**config.mk**
```make
export PLATFORM = asap7
export DESIGN_NAME = bc_control_unit
export DESIGN_NICKNAME = d
export VERILOG_FILES = /design/src/rtl/bc_ctrl_pkg.sv /design/src/rtl/bc_seq_counter.sv /design/src/rtl/bc_control_unit.sv
export SDC_FILE = /design/constraint.sdc
export NUM_CORES = 1
export LEC_CHECK = 0
export ABC_CLOCK_PERIOD_IN_PS = 260
export BUFFER_PORTS_ARGS = -buffer_cell BUFx4_ASAP7_75t_R
export CAP_MARGIN = 10
export CORE_ASPECT_RATIO = 1.5
export CORE_UTILIZATION = 25
export CORNER = TC
export DETAILED_ROUTE_END_ITERATION = 10
export PLACE_DENSITY = 0.58
export SYNTH_ARGS = -nofsm -noshare
export SYNTH_HDL_FRONTEND = slang
export SYNTH_SLANG_ARGS = --single-unit
```
**constraint.sdc**
```tcl
# times in ps, capacitances in fF
create_clock -name clk -period 260 [get_ports clk]
set_clock_uncertainty 5 [all_clocks]
set_input_delay 13 -clock clk [delete_from_list [all_inputs] [get_ports clk]]
set_output_delay 13 -clock clk [all_outputs]
set_load 1 [all_outputs]
```
**src/rtl/bc_ctrl_pkg.sv**
```systemverilog
// bc_ctrl_pkg: shared constants, codes and state type for the BC_I control unit.
// The PAUSE state only exists when BC_CU_SINGLE_STEP_EN is defined.
package bc_ctrl_pkg;
  localparam int LD_AR   = 0;
  localparam int INR_AR  = 1;
  localparam int CLR_AR  = 2;
  localparam int LD_PC   = 3;
  localparam int INR_PC  = 4;
  localparam int CLR_PC  = 5;
  localparam int LD_DR   = 6;
  localparam int INR_DR  = 7;
  localparam int CLR_DR  = 8;
  localparam int LD_AC   = 9;
  localparam int INR_AC  = 10;
  localparam int CLR_AC  = 11;
  localparam int LD_IR   = 12;
  localparam int LD_TR   = 13;
  localparam int INR_TR  = 14;
  localparam int CLR_TR  = 15;
  localparam int MEM_WE  = 16;
  localparam int ALU_LSB = 17;
  localparam int ALU_MSB = 19;

  localparam logic [2:0] BUS_AR  = 3'd0;
  localparam logic [2:0] BUS_PC  = 3'd1;
  localparam logic [2:0] BUS_DR  = 3'd2;
  localparam logic [2:0] BUS_AC  = 3'd3;
  localparam logic [2:0] BUS_IR  = 3'd4;
  localparam logic [2:0] BUS_TR  = 3'd5;
  localparam logic [2:0] BUS_MEM = 3'd6;
  localparam logic [2:0] BUS_WRD = 3'd7;

  localparam logic [2:0] ALU_PASS_DR = 3'd0;
  localparam logic [2:0] ALU_AND     = 3'd1;
  localparam logic [2:0] ALU_ADD     = 3'd2;
  localparam logic [2:0] ALU_CMA     = 3'd3;
  localparam logic [2:0] ALU_SHR     = 3'd4;
  localparam logic [2:0] ALU_SHL     = 3'd5;

  localparam logic [2:0] OP_AND    = 3'd0;
  localparam logic [2:0] OP_ADD    = 3'd1;
  localparam logic [2:0] OP_LDA    = 3'd2;
  localparam logic [2:0] OP_STA    = 3'd3;
  localparam logic [2:0] OP_BUN    = 3'd4;
  localparam logic [2:0] OP_BSA    = 3'd5;
  localparam logic [2:0] OP_ISZ    = 3'd6;
  localparam logic [2:0] OP_REG_IO = 3'd7;

  localparam logic [3:0] RR_HLT  = 4'd0;
  localparam logic [3:0] RR_SZE  = 4'd1;
  localparam logic [3:0] RR_SZA  = 4'd2;
  localparam logic [3:0] RR_SNA  = 4'd3;
  localparam logic [3:0] RR_SPA  = 4'd4;
  localparam logic [3:0] RR_INC  = 4'd5;
  localparam logic [3:0] RR_CIL  = 4'd6;
  localparam logic [3:0] RR_CIR  = 4'd7;
  localparam logic [3:0] RR_CME  = 4'd8;
  localparam logic [3:0] RR_CMA  = 4'd9;
  localparam logic [3:0] RR_CLE  = 4'd10;
  localparam logic [3:0] RR_CLA  = 4'd11;
  localparam logic [3:0] RR_NONE = 4'd12;

  typedef enum logic [1:0] {
    ST_IDLE,
    ST_RUN,
`ifdef BC_CU_SINGLE_STEP_EN
    ST_HALT,
    ST_PAUSE
`else
    ST_HALT
`endif
  } state_t;

  // Highest set bit of the register-reference field wins; RR_NONE when empty.
  function automatic logic [3:0] rr_pick(input logic [11:0] v);
    rr_pick = RR_NONE;
    for (int k = 0; k < 12; k++) if (v[k]) rr_pick = 4'(k);
  endfunction
endpackage

```
**src/rtl/bc_seq_counter.sv**
```systemverilog
// bc_seq_counter: T-step sequence counter; synchronous clear has priority over increment.
module bc_seq_counter #(
  parameter int WIDTH = 4
) (
  input  logic             clk,
  input  logic             rst,
  input  logic             clr_i,
  input  logic             inc_i,
  output logic [WIDTH-1:0] cnt_o
);
  logic [WIDTH-1:0] cnt_q;
  always_ff @(posedge clk) cnt_q <= (rst || clr_i) ? '0 : inc_i ? cnt_q + 1'b1 : cnt_q;
  assign cnt_o = cnt_q;
endmodule

```
**src/rtl/bc_control_unit.sv**
```systemverilog
// bc_control_unit: hardwired fetch/decode/execute sequencer for the BC_I accumulator machine.
// Define BC_CU_SINGLE_STEP_EN to add the STEP input and a PAUSE state after every instruction.
module bc_control_unit
  import bc_ctrl_pkg::*;
#(
  parameter int WIDTH      = 16,
  parameter int CTRL_LNGTH = 20,
  parameter int SC_WIDTH   = 4
) (
  input  logic                  clk,
  input  logic                  RST,
  input  logic                  START,
`ifdef BC_CU_SINGLE_STEP_EN
  input  logic                  STEP,
`endif
  input  logic [WIDTH-1:0]      IR_IN,
  input  logic [WIDTH-1:0]      AC_IN,
  input  logic [WIDTH-1:0]      DR_IN,
  output logic [2:0]            BUS_SEL,
  output logic [CTRL_LNGTH-1:0] CTRL_SGNLS,
  output logic                  E_LD,
  output logic                  E_CMP,
  output logic                  E_RST,
  output logic [SC_WIDTH-1:0]   SC_OUT,
  output logic                  BUSY,
  output logic                  HALTED
);
  state_t state_q, state_d;
  logic i_q;
  logic [SC_WIDTH-1:0] sc;
  logic [2:0] d, bus;
  logic [CTRL_LNGTH-1:0] ctrl;
  logic e_ld, e_cmp, e_rst, sc_clr, hlt, run;

  assign d   = IR_IN[WIDTH-2:WIDTH-4];
  assign run = state_q == ST_RUN && !RST;

  bc_seq_counter #(.WIDTH(SC_WIDTH)) u_sc (
    .clk  (clk),
    .rst  (RST),
    .clr_i(state_q != ST_RUN || sc_clr),
    .inc_i(1'b1),
    .cnt_o(sc)
  );

  always_ff @(posedge clk) begin
    state_q <= RST ? ST_IDLE : state_d;
    i_q     <= RST ? 1'b0 : (state_q == ST_RUN && sc == SC_WIDTH'(2)) ? IR_IN[WIDTH-1] : i_q;
  end

  always_comb begin
    bus    = BUS_AR;
    ctrl   = '0;
    e_ld   = 1'b0;
    e_cmp  = 1'b0;
    e_rst  = 1'b0;
    hlt    = 1'b0;
    sc_clr = sc >= SC_WIDTH'(7);
    case (32'(sc))
      0: begin
        bus = BUS_PC;
        ctrl[LD_AR] = 1'b1;
      end
      1: begin
        bus = BUS_MEM;
        ctrl[LD_IR] = 1'b1;
        ctrl[INR_PC] = 1'b1;
      end
      2: begin
        bus = BUS_IR;
        ctrl[LD_AR] = 1'b1;
      end
      3: if (d != OP_REG_IO) begin
        bus = i_q ? BUS_MEM : BUS_AR;
        ctrl[LD_AR] = i_q;
      end else begin
        sc_clr = 1'b1;
        if (!i_q)
          case (rr_pick(IR_IN[11:0]))
            RR_CLA: ctrl[CLR_AC] = 1'b1;
            RR_CLE: e_rst = 1'b1;
            RR_CMA: begin
              ctrl[LD_AC] = 1'b1;
              ctrl[ALU_MSB:ALU_LSB] = ALU_CMA;
            end
            RR_CME: e_cmp = 1'b1;
            RR_CIR: begin
              ctrl[LD_AC] = 1'b1;
              ctrl[ALU_MSB:ALU_LSB] = ALU_SHR;
              e_ld = 1'b1;
            end
            RR_CIL: begin
              ctrl[LD_AC] = 1'b1;
              ctrl[ALU_MSB:ALU_LSB] = ALU_SHL;
              e_ld = 1'b1;
            end
            RR_INC: ctrl[INR_AC] = 1'b1;
            RR_SPA: ctrl[INR_PC] = !AC_IN[WIDTH-1];
            RR_SNA: ctrl[INR_PC] = AC_IN[WIDTH-1];
            RR_SZA: ctrl[INR_PC] = AC_IN == '0;
            RR_HLT: hlt = 1'b1;
            default: ;
          endcase
      end
      4: case (d)
        OP_AND, OP_ADD, OP_LDA, OP_ISZ: begin
          bus = BUS_MEM;
          ctrl[LD_DR] = 1'b1;
        end
        OP_STA: begin
          bus = BUS_AC;
          ctrl[MEM_WE] = 1'b1;
          sc_clr = 1'b1;
        end
        OP_BUN: begin
          ctrl[LD_PC] = 1'b1;
          sc_clr = 1'b1;
        end
        OP_BSA: begin
          bus = BUS_PC;
          ctrl[MEM_WE] = 1'b1;
          ctrl[INR_AR] = 1'b1;
        end
        default: ;
      endcase
      5: case (d)
        OP_AND, OP_ADD, OP_LDA: begin
          ctrl[LD_AC] = 1'b1;
          ctrl[ALU_MSB:ALU_LSB] = d == OP_AND ? ALU_AND : d == OP_ADD ? ALU_ADD : ALU_PASS_DR;
          e_ld = d == OP_ADD;
          sc_clr = 1'b1;
        end
        OP_BSA: begin
          ctrl[LD_PC] = 1'b1;
          sc_clr = 1'b1;
        end
        OP_ISZ: ctrl[INR_DR] = 1'b1;
        default: ;
      endcase
      6: if (d == OP_ISZ) begin
        bus = BUS_DR;
        ctrl[MEM_WE] = 1'b1;
        ctrl[INR_PC] = DR_IN == '0;
        sc_clr = 1'b1;
      end
      default: ;
    endcase
  end

  always_comb begin
    state_d = state_q;
    case (state_q)
      ST_IDLE: state_d = START ? ST_RUN : ST_IDLE;
`ifdef BC_CU_SINGLE_STEP_EN
      ST_RUN:   state_d = hlt ? ST_HALT : sc_clr ? ST_PAUSE : ST_RUN;
      ST_PAUSE: state_d = STEP ? ST_RUN : ST_PAUSE;
`else
      ST_RUN:   state_d = hlt ? ST_HALT : ST_RUN;
`endif
      default: ;
    endcase
  end

  assign BUS_SEL    = run ? bus : BUS_AR;
  assign CTRL_SGNLS = run ? ctrl : '0;
  assign E_LD       = run && e_ld;
  assign E_CMP      = run && e_cmp;
  assign E_RST      = run && e_rst;
  assign SC_OUT     = RST ? '0 : sc;
  assign BUSY       = run;
  assign HALTED     = !RST && state_q == ST_HALT;
endmodule
```
==> results of run 1 <==
## cell families (layout without fill, tap and decap cells)
group / after synthesis / count (layout) / share of synthesized area, %
simple gates: 84 / 84 / 52.7
buf+inv: 34 / 136 / 12.9
compound gates: 30 / 30 / 19.3
flops: 7 / 7 / 12.0
xor+xnor: 3 / 3 / 2.83
other cells: 1 / 7 / 0.257
## routing by layer
metal	vias to the layer above	part of all wire, %
M1	787	-
M2	955	32
M3	118	51
M4	47	8.9
M5	0	7.8
M6	0	0
M7	-	0
## power by group through the flow
stage | sequential [mW] | combinational [mW] | clock [mW]
global route | 0.0333 | 0.0591 | 0.0280
detailed placement | 0.0343 | 0.0518 | 0
finish | 0.0332 | 0.0564 | 0.0269
global placement | 0.0343 | 0.0516 | 0
floorplan | 0.0342 | 0.0258 | 0
CTS | 0.0333 | 0.0553 | 0.0271
## synthesized netlist by cell type
cell type  number  area share, %
OR5x1           5            3.4
OR4x1           7            4.2
AO32x1          1           0.68
OA211x2         2            1.4
AND4x2          1           0.68
OA21x2          6            3.6
NOR3x1          2            1.9
AND2x2          5            2.6
DFFHQNx1        7             12
BUFx6f          3            2.6
OR2x2           4            2.1
OR2x4           1           0.68
TIELOx1         1           0.26
AND3x4          1            1.2
AND4x1          7            4.2
OA22x2          1           0.86
OAI21x1         2            1.4
BUFx2          10            4.3
XOR2x2          3            2.8
NOR2x1         12            6.2
BUFx4f          1           0.68
INVx1          19            4.9
AND5x1          5            3.4
NAND2x1         7            3.6
AND5x2          4            6.8
OR3x1           9            4.6
AOI21x1         2            1.4
AOI211x1        1            1.0
AO21x1         13            6.7
BUFx3           1           0.51
AO31x2          1            1.4
AND3x1         14            7.2
AO221x2         1           0.94
## what timing repair did
item	in CTS	in global routing
setup buffers	11	8
pin swaps	27	17
setup endpoints to repair	19	21
endpoints found under the hold margin	1	0
hold buffers	1	0
gates resized for setup	44	13
## flip-flops by register name (all words and copies together) (netlist names)
signal / flops
state_q: 2
i_q: 1
u_sc.cnt_o: 4
## final timing paths
| check | from | to | cells after the start |
|---|---|---|---|
| setup / recovery | u_sc.cnt_o[0] | CTRL_SGNLS[17] | 7 |
| hold / removal | START | state_q[0] | 3 |
| setup reg to reg | u_sc.cnt_o[0] | state_q[1] | 7 |
| hold reg to reg | state_q[0] | state_q[0] | 2 |
## worst max-delay path: stages, from the launching register on
cell and delay [ps]:
DFFHQNx1 60, INVx2 15, AND5x2 39, AND5x2 39, AND2x4 25, AND3x4 29
AO221x2 23, BUFx6f 16
## layout make-up
cell class,count,share of cell area (%)
well taps,74,6.77
multi-input cells,117,44.2
inverters,19,2.88
repair buffers,113,37.8
flip-flops and latches,7,6.41
tie cells,7,0.961
clock buffers,4,0.915
## stage by stage
| step | cell area (um2) | TNS [ps] | hold WS (ps) |
|---|---|---|---|
| CTS | 30.8 | -361 | 5.51 |
| finish | 31.9 | -325 | 5.51 |
| floorplan | 17.5 | -1.00 | 20.4 |
| global route | 31.9 | -470 | 7.41 |
| detailed placement | 27.8 | -34.7 | 34.8 |
| global placement | 27.8 | -24.2 | 34.5 |
==> flow_metrics.env, run 1 <==
export IMPL_syn_inst=159
export IMPL_wl_m4_um=48
export IMPL_cts_tree="done"
export IMPL_grt_util_m4_pct=2.53
export IMPL_end_kind="primary output"
export IMPL_synth_distinct_cells=33
export IMPL_wl_per_cell_um=1.58
export IMPL_final_util_pct=47.6
export IMPL_yosys_warnings=1
export IMPL_fp_dieW_um=8.74
export IMPL_ys_ff_latch=7
export IMPL_hpwl_um=458
export IMPL_numCtsBuffers=3
export IMPL_cp_max_fo=4
export IMPL_place_ws_ps=-10.7
export IMPL_p_sw_mw=0.0355
export IMPL_layout_cells_non_filler=341
export IMPL_regArea_um2=2.04
export IMPL_r2r_slack_ps=2
export IMPL_criticalPathCategory="reg2out"
export IMPL_final_common_cell="BUFx4"
export IMPL_wl_m3_um=275
export IMPL_critPathRequiredTime_ps=242
export IMPL_numClockSinks=7
export IMPL_switching_share_pct=30.4
export IMPL_drt_wl_total_um=540
export IMPL_drc=0
export IMPL_grt_use_total_pct=6.44
export IMPL_worst_slew_pin_slew_ps=49.6
export IMPL_cap_violations=0
export IMPL_first_global_vias=2036
export IMPL_p_clk_share_pct=23.1
export IMPL_layout_drive_gt1_share_pct=59.9
export IMPL_grt_most_used_layer="M3"
export IMPL_m2_usage_pct=11.4
export IMPL_nets=319
export IMPL_cts_root_buf="BUFx2"
export IMPL_ios=83
export IMPL_grt_pass1_wl_um=898
export IMPL_placed_cells=321
export IMPL_m2_length_um=173
export IMPL_fin_crit_sh_pct=115
export IMPL_cts_clk_slew_worst_paths_ps=16
export IMPL_syn_mean_instance_area_um2=0.107
export IMPL_start_util_pct=25.5
export IMPL_setup_viol=16
export IMPL_startpoint_type="flop"
export IMPL_p_leak_nw=36.7
export IMPL_grt_max_degree=13
export IMPL_layout_common_cells="BUFx4, BUFx3, BUFx6f, INVx1"
export IMPL_clk_latency_ps=37
export IMPL_final_max_slew_viol_count=0
export IMPL_rsz0062_at_grt="true"
export IMPL_synthToLayoutAreaGrowth_pct=87.1
export IMPL_hold_path_class="in2reg"
export IMPL_power_mw=0.117
export IMPL_intPower_mw=0.0810
export IMPL_hold_viol=0
export IMPL_grt_remaining_overflow=0
export IMPL_max_clock_path_buffers=2
export IMPL_cp_arrival_ps=282
export IMPL_ir_drop_uv=1090
export IMPL_grt_m3_usage_pct=13.9
export IMPL_fin_crit_ps=300
export IMPL_gp_congestion=0.541
export IMPL_die_area_um2=106
export IMPL_num_vias=1907
export IMPL_rows=37
export IMPL_max_freq_mhz=3330
export IMPL_p_per_area_nw_per_um2=3660
export IMPL_diodes=0
export IMPL_drtPass1Iterations=3
export IMPL_status="complete, but fails checks"
export IMPL_p_comb_share_pct=48.4
export IMPL_synth_area_um2=17.0
export IMPL_viasPerCell=5.59
export IMPL_core_um2=66.9
export IMPL_die_height_um=12.1
export IMPL_pwr_share_seq_pct=28.5
export IMPL_fillers=361
export IMPL_final_setup_worst_slack_ps=-40.1
export IMPL_violations="setup timing"
export IMPL_drt_iter0_drc=16
export IMPL_yosysSeqAreaShare_pct=12.0
export IMPL_multiInputGateArea_um2=14.1
export IMPL_htreeDepth=1
export IMPL_io_buffers=76
export IMPL_slew_headroom_pct=84.5
export IMPL_final_antenna_net_count=0
(Power assumes the default switching activity.)
==> inputs of run 2 (changes only) <==
Settings changed: BUFFER_PORTS_ARGS -buffer_cell BUFx4_ASAP7_75t_R to unset, DONT_BUFFER_PORTS set to 1, PLACE_DENSITY 0.58 to 0.46, TNS_END_PERCENT set to 10.
==> run 2 against run 1 <==
Against the previous run: first-iteration DRC count rose to 2.8 times the previous value; combinational power down 54%; total power down 25%; highest routed layer unchanged; count of clock-buffer cells in the layout unchanged; non-clock buffer count down 88; clock power up 2%; critical path depth down 2; critical endpoint unchanged; largest cell class unchanged; worst hold slack worse by 2.1 ps; core utilization down 16 points; via count down 18%; cell count down 26%; the run still ends with setup timing unresolved; sequential share of layout area up 3.2 points.
==> flow_metrics.env, run 2 (synthesis results as in run 1) <==
export IMPL_hold_viol=0
export IMPL_start_util_pct=25.5
export IMPL_final_common_cell="BUFx3"
export IMPL_p_per_area_nw_per_um2=4090
export IMPL_clk_latency_ps=38
export IMPL_hold_end="i_q"
export IMPL_final_max_slew_viol_count=0
export IMPL_path_cells="INVx3, AND5x2, AND5x2, AND5x2, AO221x2"
export IMPL_htreeDepth=1
export IMPL_pwr_share_seq_pct=38.5
export IMPL_final_util_pct=31.7
export IMPL_worst_r2r_cell_count=8
export IMPL_grt_pass1_wl_um=735
export IMPL_final_setup_worst_slack_ps=-22.3
export IMPL_hpwl_um=409
export IMPL_r2r_slack_ps=6
export IMPL_final_antenna_net_count=0
export IMPL_fin_crit_sh_pct=109
export IMPL_drt_wl_total_um=481
export IMPL_numClockSinks=7
export IMPL_worst_slew_pin_slew_ps=56.5
export IMPL_ir_drop_uv=827
export IMPL_violations="setup timing"
export IMPL_holdPathStages=2
export IMPL_largest_reg_flops=4
export IMPL_fp_dieW_um=8.74
export IMPL_wl_per_cell_um=1.90
export IMPL_die_area_um2=106
export IMPL_fin_crit_ps=282
export IMPL_rows=37
export IMPL_setup_viol=10
export IMPL_layout_common_cells="BUFx3, INVx1, AO21x1, AND3x1, NOR2x1"
export IMPL_end_kind="primary output"
export IMPL_p_leak_nw=19.5
export IMPL_diodes=0
export IMPL_cp_arrival_ps=264
export IMPL_drtPass1Iterations=3
export IMPL_critPathMaxStageDelay_ps=60
export IMPL_nets=231
export IMPL_slowest_stage="DFFHQNx1"
export IMPL_die_height_um=12.1
export IMPL_layout_drive_gt1_share_pct=37.4
export IMPL_critPathTopFamily="simple AND/OR/NAND/NOR gates"
export IMPL_critPathBufInv=1
export IMPL_status="complete, but fails checks"
export IMPL_finalSetupTns_ps=-147
export IMPL_cp_common_cell="AND5x2"
export IMPL_grt_use_total_pct=5.41
export IMPL_p_comb_share_pct=29.9
export IMPL_p_sw_mw=0.0265
export IMPL_num_vias=1573
export IMPL_hold_path_class="in2reg"
export IMPL_max_clock_path_buffers=2
export IMPL_rsz0062_at_grt="true"
export IMPL_rr_startpoint="u_sc.cnt_o[2]"
export IMPL_grt_remaining_overflow=0
export IMPL_cp_max_fo=4
export IMPL_gp_congestion=0.536
export IMPL_switching_share_pct=30.5
export IMPL_cts_tree="done"
export IMPL_p_clk_share_pct=31.6
export IMPL_synthToLayoutAreaGrowth_pct=24.6
export IMPL_intPower_mw=0.0603
export IMPL_startpoint_type="flop"
export IMPL_grt_max_degree=13
export IMPL_first_global_vias=1644
export IMPL_regToRegEndpoint="i_q"
export IMPL_io_buffers=0
export IMPL_cap_violations=0
export IMPL_numCtsBuffers=3
export IMPL_ios=83
export IMPL_critPathRequiredTime_ps=242
export IMPL_drc=0
export IMPL_min_from="IR_IN[15]"
export IMPL_core_um2=66.9
export IMPL_drt_iter0_drc=44
export IMPL_slew_headroom_pct=82.3
export IMPL_criticalPathCategory="reg2out"
export IMPL_cts_root_buf="BUFx2"
export IMPL_viasPerCell=6.22
export IMPL_max_freq_mhz=3540
export IMPL_cts_clk_slew_worst_paths_ps=15
run 2: power by group through the flow:
stage,sequential (mW),clock [mW],combinational [mW]
floorplan,0.0342,0,0.0258
finish,0.0334,0.0274,0.0259
CTS,0.0334,0.0279,0.0255
detailed placement,0.0344,0,0.0233
global route,0.0335,0.0294,0.0275
global placement,0.0344,0,0.0233
run 2: layout make-up:
cell class,count,area (um2)
clock buffer,4,0.292
tie,7,0.306
fill,347,45.7
multi-input combinational,117,13.1
tap,74,2.16
inverter,19,0.919
sequential,7,2.04
timing repair buffer,25,2.41
run 2: per-layer routing:
layer | routed length [um] | share of wire, % | up-vias | GRT usage, %
M6 | 0 | 0 | 0 | 0
M4 | 59 | 12 | 45 | 3.34
M5 | 45 | 9.4 | 0 | 3.47
M2 | 153 | 32 | 793 | 9.54
M3 | 223 | 46 | 124 | 10.5
M7 | 0 | 0 | - | 0
M1 | - | - | 611 | -
run 2: worst max path at each step:
stage          slack (ps)  cells past startpoint        endpoint          start
2_1_floorplan          -1                      6  CTRL_SGNLS[17]  u_sc.cnt_o[0]
4_1_cts               -24                      6   CTRL_SGNLS[4]  u_sc.cnt_o[0]
3_5_place_dp           10                      5  CTRL_SGNLS[17]  u_sc.cnt_o[3]
3_3_place_gp            9                      5  CTRL_SGNLS[17]  u_sc.cnt_o[3]
6_report              -22                      5  CTRL_SGNLS[17]  u_sc.cnt_o[1]
5_1_grt               -30                      5  CTRL_SGNLS[17]  u_sc.cnt_o[1]
run 2: what timing repair did:
item / 4_1_cts / 5_1_grt
hold endpoints to repair: 3 / 0
setup endpoints to repair: 13 / 16
pin swaps: 3 / 10
resized for setup: 1 / 8
cloned: 0 / 0
setup buffers: 5 / 3
hold buffers: 5 / 0
run 2: per-stage QoR:
| step | cell area [um2] | power, mW | hold WS (ps) | instances | setup slack, ps |
|---|---|---|---|---|---|
| finish | 21.2 | 0.0868 | 3.40 | 253 | -22.3 |
| global route | 21.2 | 0.0903 | 0.940 | 253 | -30.2 |
| CTS | 20.6 | 0.0868 | 2.36 | 250 | -23.7 |
| detailed placement | 19.4 | 0.0577 | 4.97 | 236 | 9.51 |
| global placement | 19.4 | 0.0577 | 4.79 | 236 | 9.40 |
| floorplan | 17.5 | 0.0600 | 20.4 | 165 | -1.00 |
==> inputs of run 3 (changes only) <==
Settings changed: GPL_TIMING_DRIVEN set to 0, REMOVE_ABC_BUFFERS set to 1.
==> run 3 against run 2 <==
Against the previous run: the run still ends with setup timing unresolved; sequential share of layout area is 0.36 points higher; flip-flop and latch count stayed put; die area unchanged.
==> flow_metrics.env, run 3 (synthesis results as in run 1) <==
export IMPL_num_vias=1596
export IMPL_cp_max_fo=4
export IMPL_place_ws_ps=-82.3
export IMPL_fin_crit_sh_pct=114
export IMPL_rr_startpoint="u_sc.cnt_o[1]"
export IMPL_p_per_area_nw_per_um2=4170
export IMPL_startpoint="u_sc.cnt_o[1]"
export IMPL_hold_viol=0
export IMPL_cap_violations=0
export IMPL_grt_most_used_layer="M3"
export IMPL_grt_max_degree=13
export IMPL_hpwl_um=398
export IMPL_numClockSinks=7
export IMPL_cts_root_buf="BUFx2"
export IMPL_largest_reg_flops=4
export IMPL_worst_slew_pin_slew_ps=54.9
export IMPL_fp_dieW_um=8.74
export IMPL_start_util_pct=25.5
export IMPL_power_mw=0.0877
export IMPL_drtPass1Iterations=2
export IMPL_die_area_um2=106
export IMPL_die_height_um=12.1
export IMPL_finalSetupTns_ps=-297
export IMPL_clk_latency_ps=38
export IMPL_rows=37
export IMPL_min_from="IR_IN[15]"
export IMPL_max_clock_path_buffers=2
export IMPL_max_freq_mhz=3390
export IMPL_grt_use_total_pct=5.58
export IMPL_layout_drive_gt1_share_pct=38.8
export IMPL_final_util_pct=31.5
export IMPL_drt_iter0_drc=20
export IMPL_startpoint_type="flop"
export IMPL_fin_crit_ps=295
export IMPL_grt_m3_usage_pct=12.1
export IMPL_hold_path_class="in2reg"
export IMPL_nets=230
export IMPL_cp_arrival_ps=277
export IMPL_final_antenna_net_count=0
export IMPL_cts_clk_slew_worst_paths_ps=17
export IMPL_status="complete, but fails checks"
export IMPL_violations="setup timing"
export IMPL_first_global_vias=1633
export IMPL_drc=0
export IMPL_final_setup_worst_slack_ps=-35.2
export IMPL_ios=83
export IMPL_end_kind="primary output"
export IMPL_criticalPathCategory="reg2out"
export IMPL_grt_remaining_overflow=0
export IMPL_diodes=0
export IMPL_rsz0062_at_grt="true"
export IMPL_m2_usage_pct=8.82
export IMPL_layout_common_cells="INVx1, AO21x1, NOR2x1, AND3x1, BUFx3"
export IMPL_p_leak_nw=19.2
export IMPL_io_buffers=0
export IMPL_hold_slack_ps=1.90
export IMPL_final_max_slew_viol_count=0
export IMPL_drt_wl_total_um=506
export IMPL_setup_viol=13
export IMPL_ir_drop_uv=1290
export IMPL_cts_tree="done"
export IMPL_grt_util_m4_pct=3.61
export IMPL_htreeDepth=1
export IMPL_slew_headroom_pct=82.9
export IMPL_viasPerCell=6.33
export IMPL_wl_per_cell_um=2.01
export IMPL_final_common_cell="INVx1"
export IMPL_synthToLayoutAreaGrowth_pct=23.5
export IMPL_core_um2=66.9
export IMPL_gp_congestion=0.522
export IMPL_critPathRequiredTime_ps=242
export IMPL_numCtsBuffers=3
export IMPL_grt_pass1_wl_um=755
## run 3: cell types whose count changed in the layout (fill, tap and decap cells not counted), sizes merged
| cell | change |
|---|---|
| BUF | -2 |
| INV | +1 |
## run 3: critical path: stages, from the launching register on
cell and delay (ps):
DFFHQNx2 66, INVx2 14, AND5x2 42, AND5x2 39, AND2x4 24, AND3x4 29, AO221x2 23
## run 3: final timing paths
path | end | slack (ps) | cells after the start
setup / recovery | CTRL_SGNLS[17] | -35 | 6
hold / removal | i_q | 2 | 2
setup reg to reg | state_q[1] | 6 | 6
hold reg to reg | state_q[0] | 66 | 1
## run 3: stage by stage
step                std cells  instance area, um2
global placement          224                18.1
global route              252                21.0
finish                    252                21.0
detailed placement        224                18.1
floorplan                 150                15.9
CTS                       247                20.4
## run 3: power by group
part | internal, mW | leakage (nW) | total (mW) | switching, mW
clock | 0.0155 | 0.273 | 0.0286 | 0.0131
sequential | 0.0326 | 1.77 | 0.0336 | 0.000974
combinational | 0.0116 | 17.2 | 0.0255 | 0.0138
## run 3: metal layers
layer / share of wire, % / wire length (um)
M7: 0 / 0
M6: 0 / 0
M3: 49 / 250
M4: 14 / 71
M5: 7.5 / 38
M2: 29 / 145
## run 3: final cells by class
type	instances	area [um2]
clock buffer	4	0.292
inverter	19	0.933
tap	74	2.16
sequential	7	2.10
fill	351	45.9
timing repair buffer	23	2.13
timing repair inverter	1	0.0583
tie	7	0.306
multi-input combinational	117	13.1
## run 3: repair_timing
item	in CTS	in global routing
setup buffers	12	5
cloned	1	0
resized for setup	16	6
endpoints found under the hold margin	3	0
pin swaps	7	7
setup endpoints to repair	25	19
hold buffers	6	0
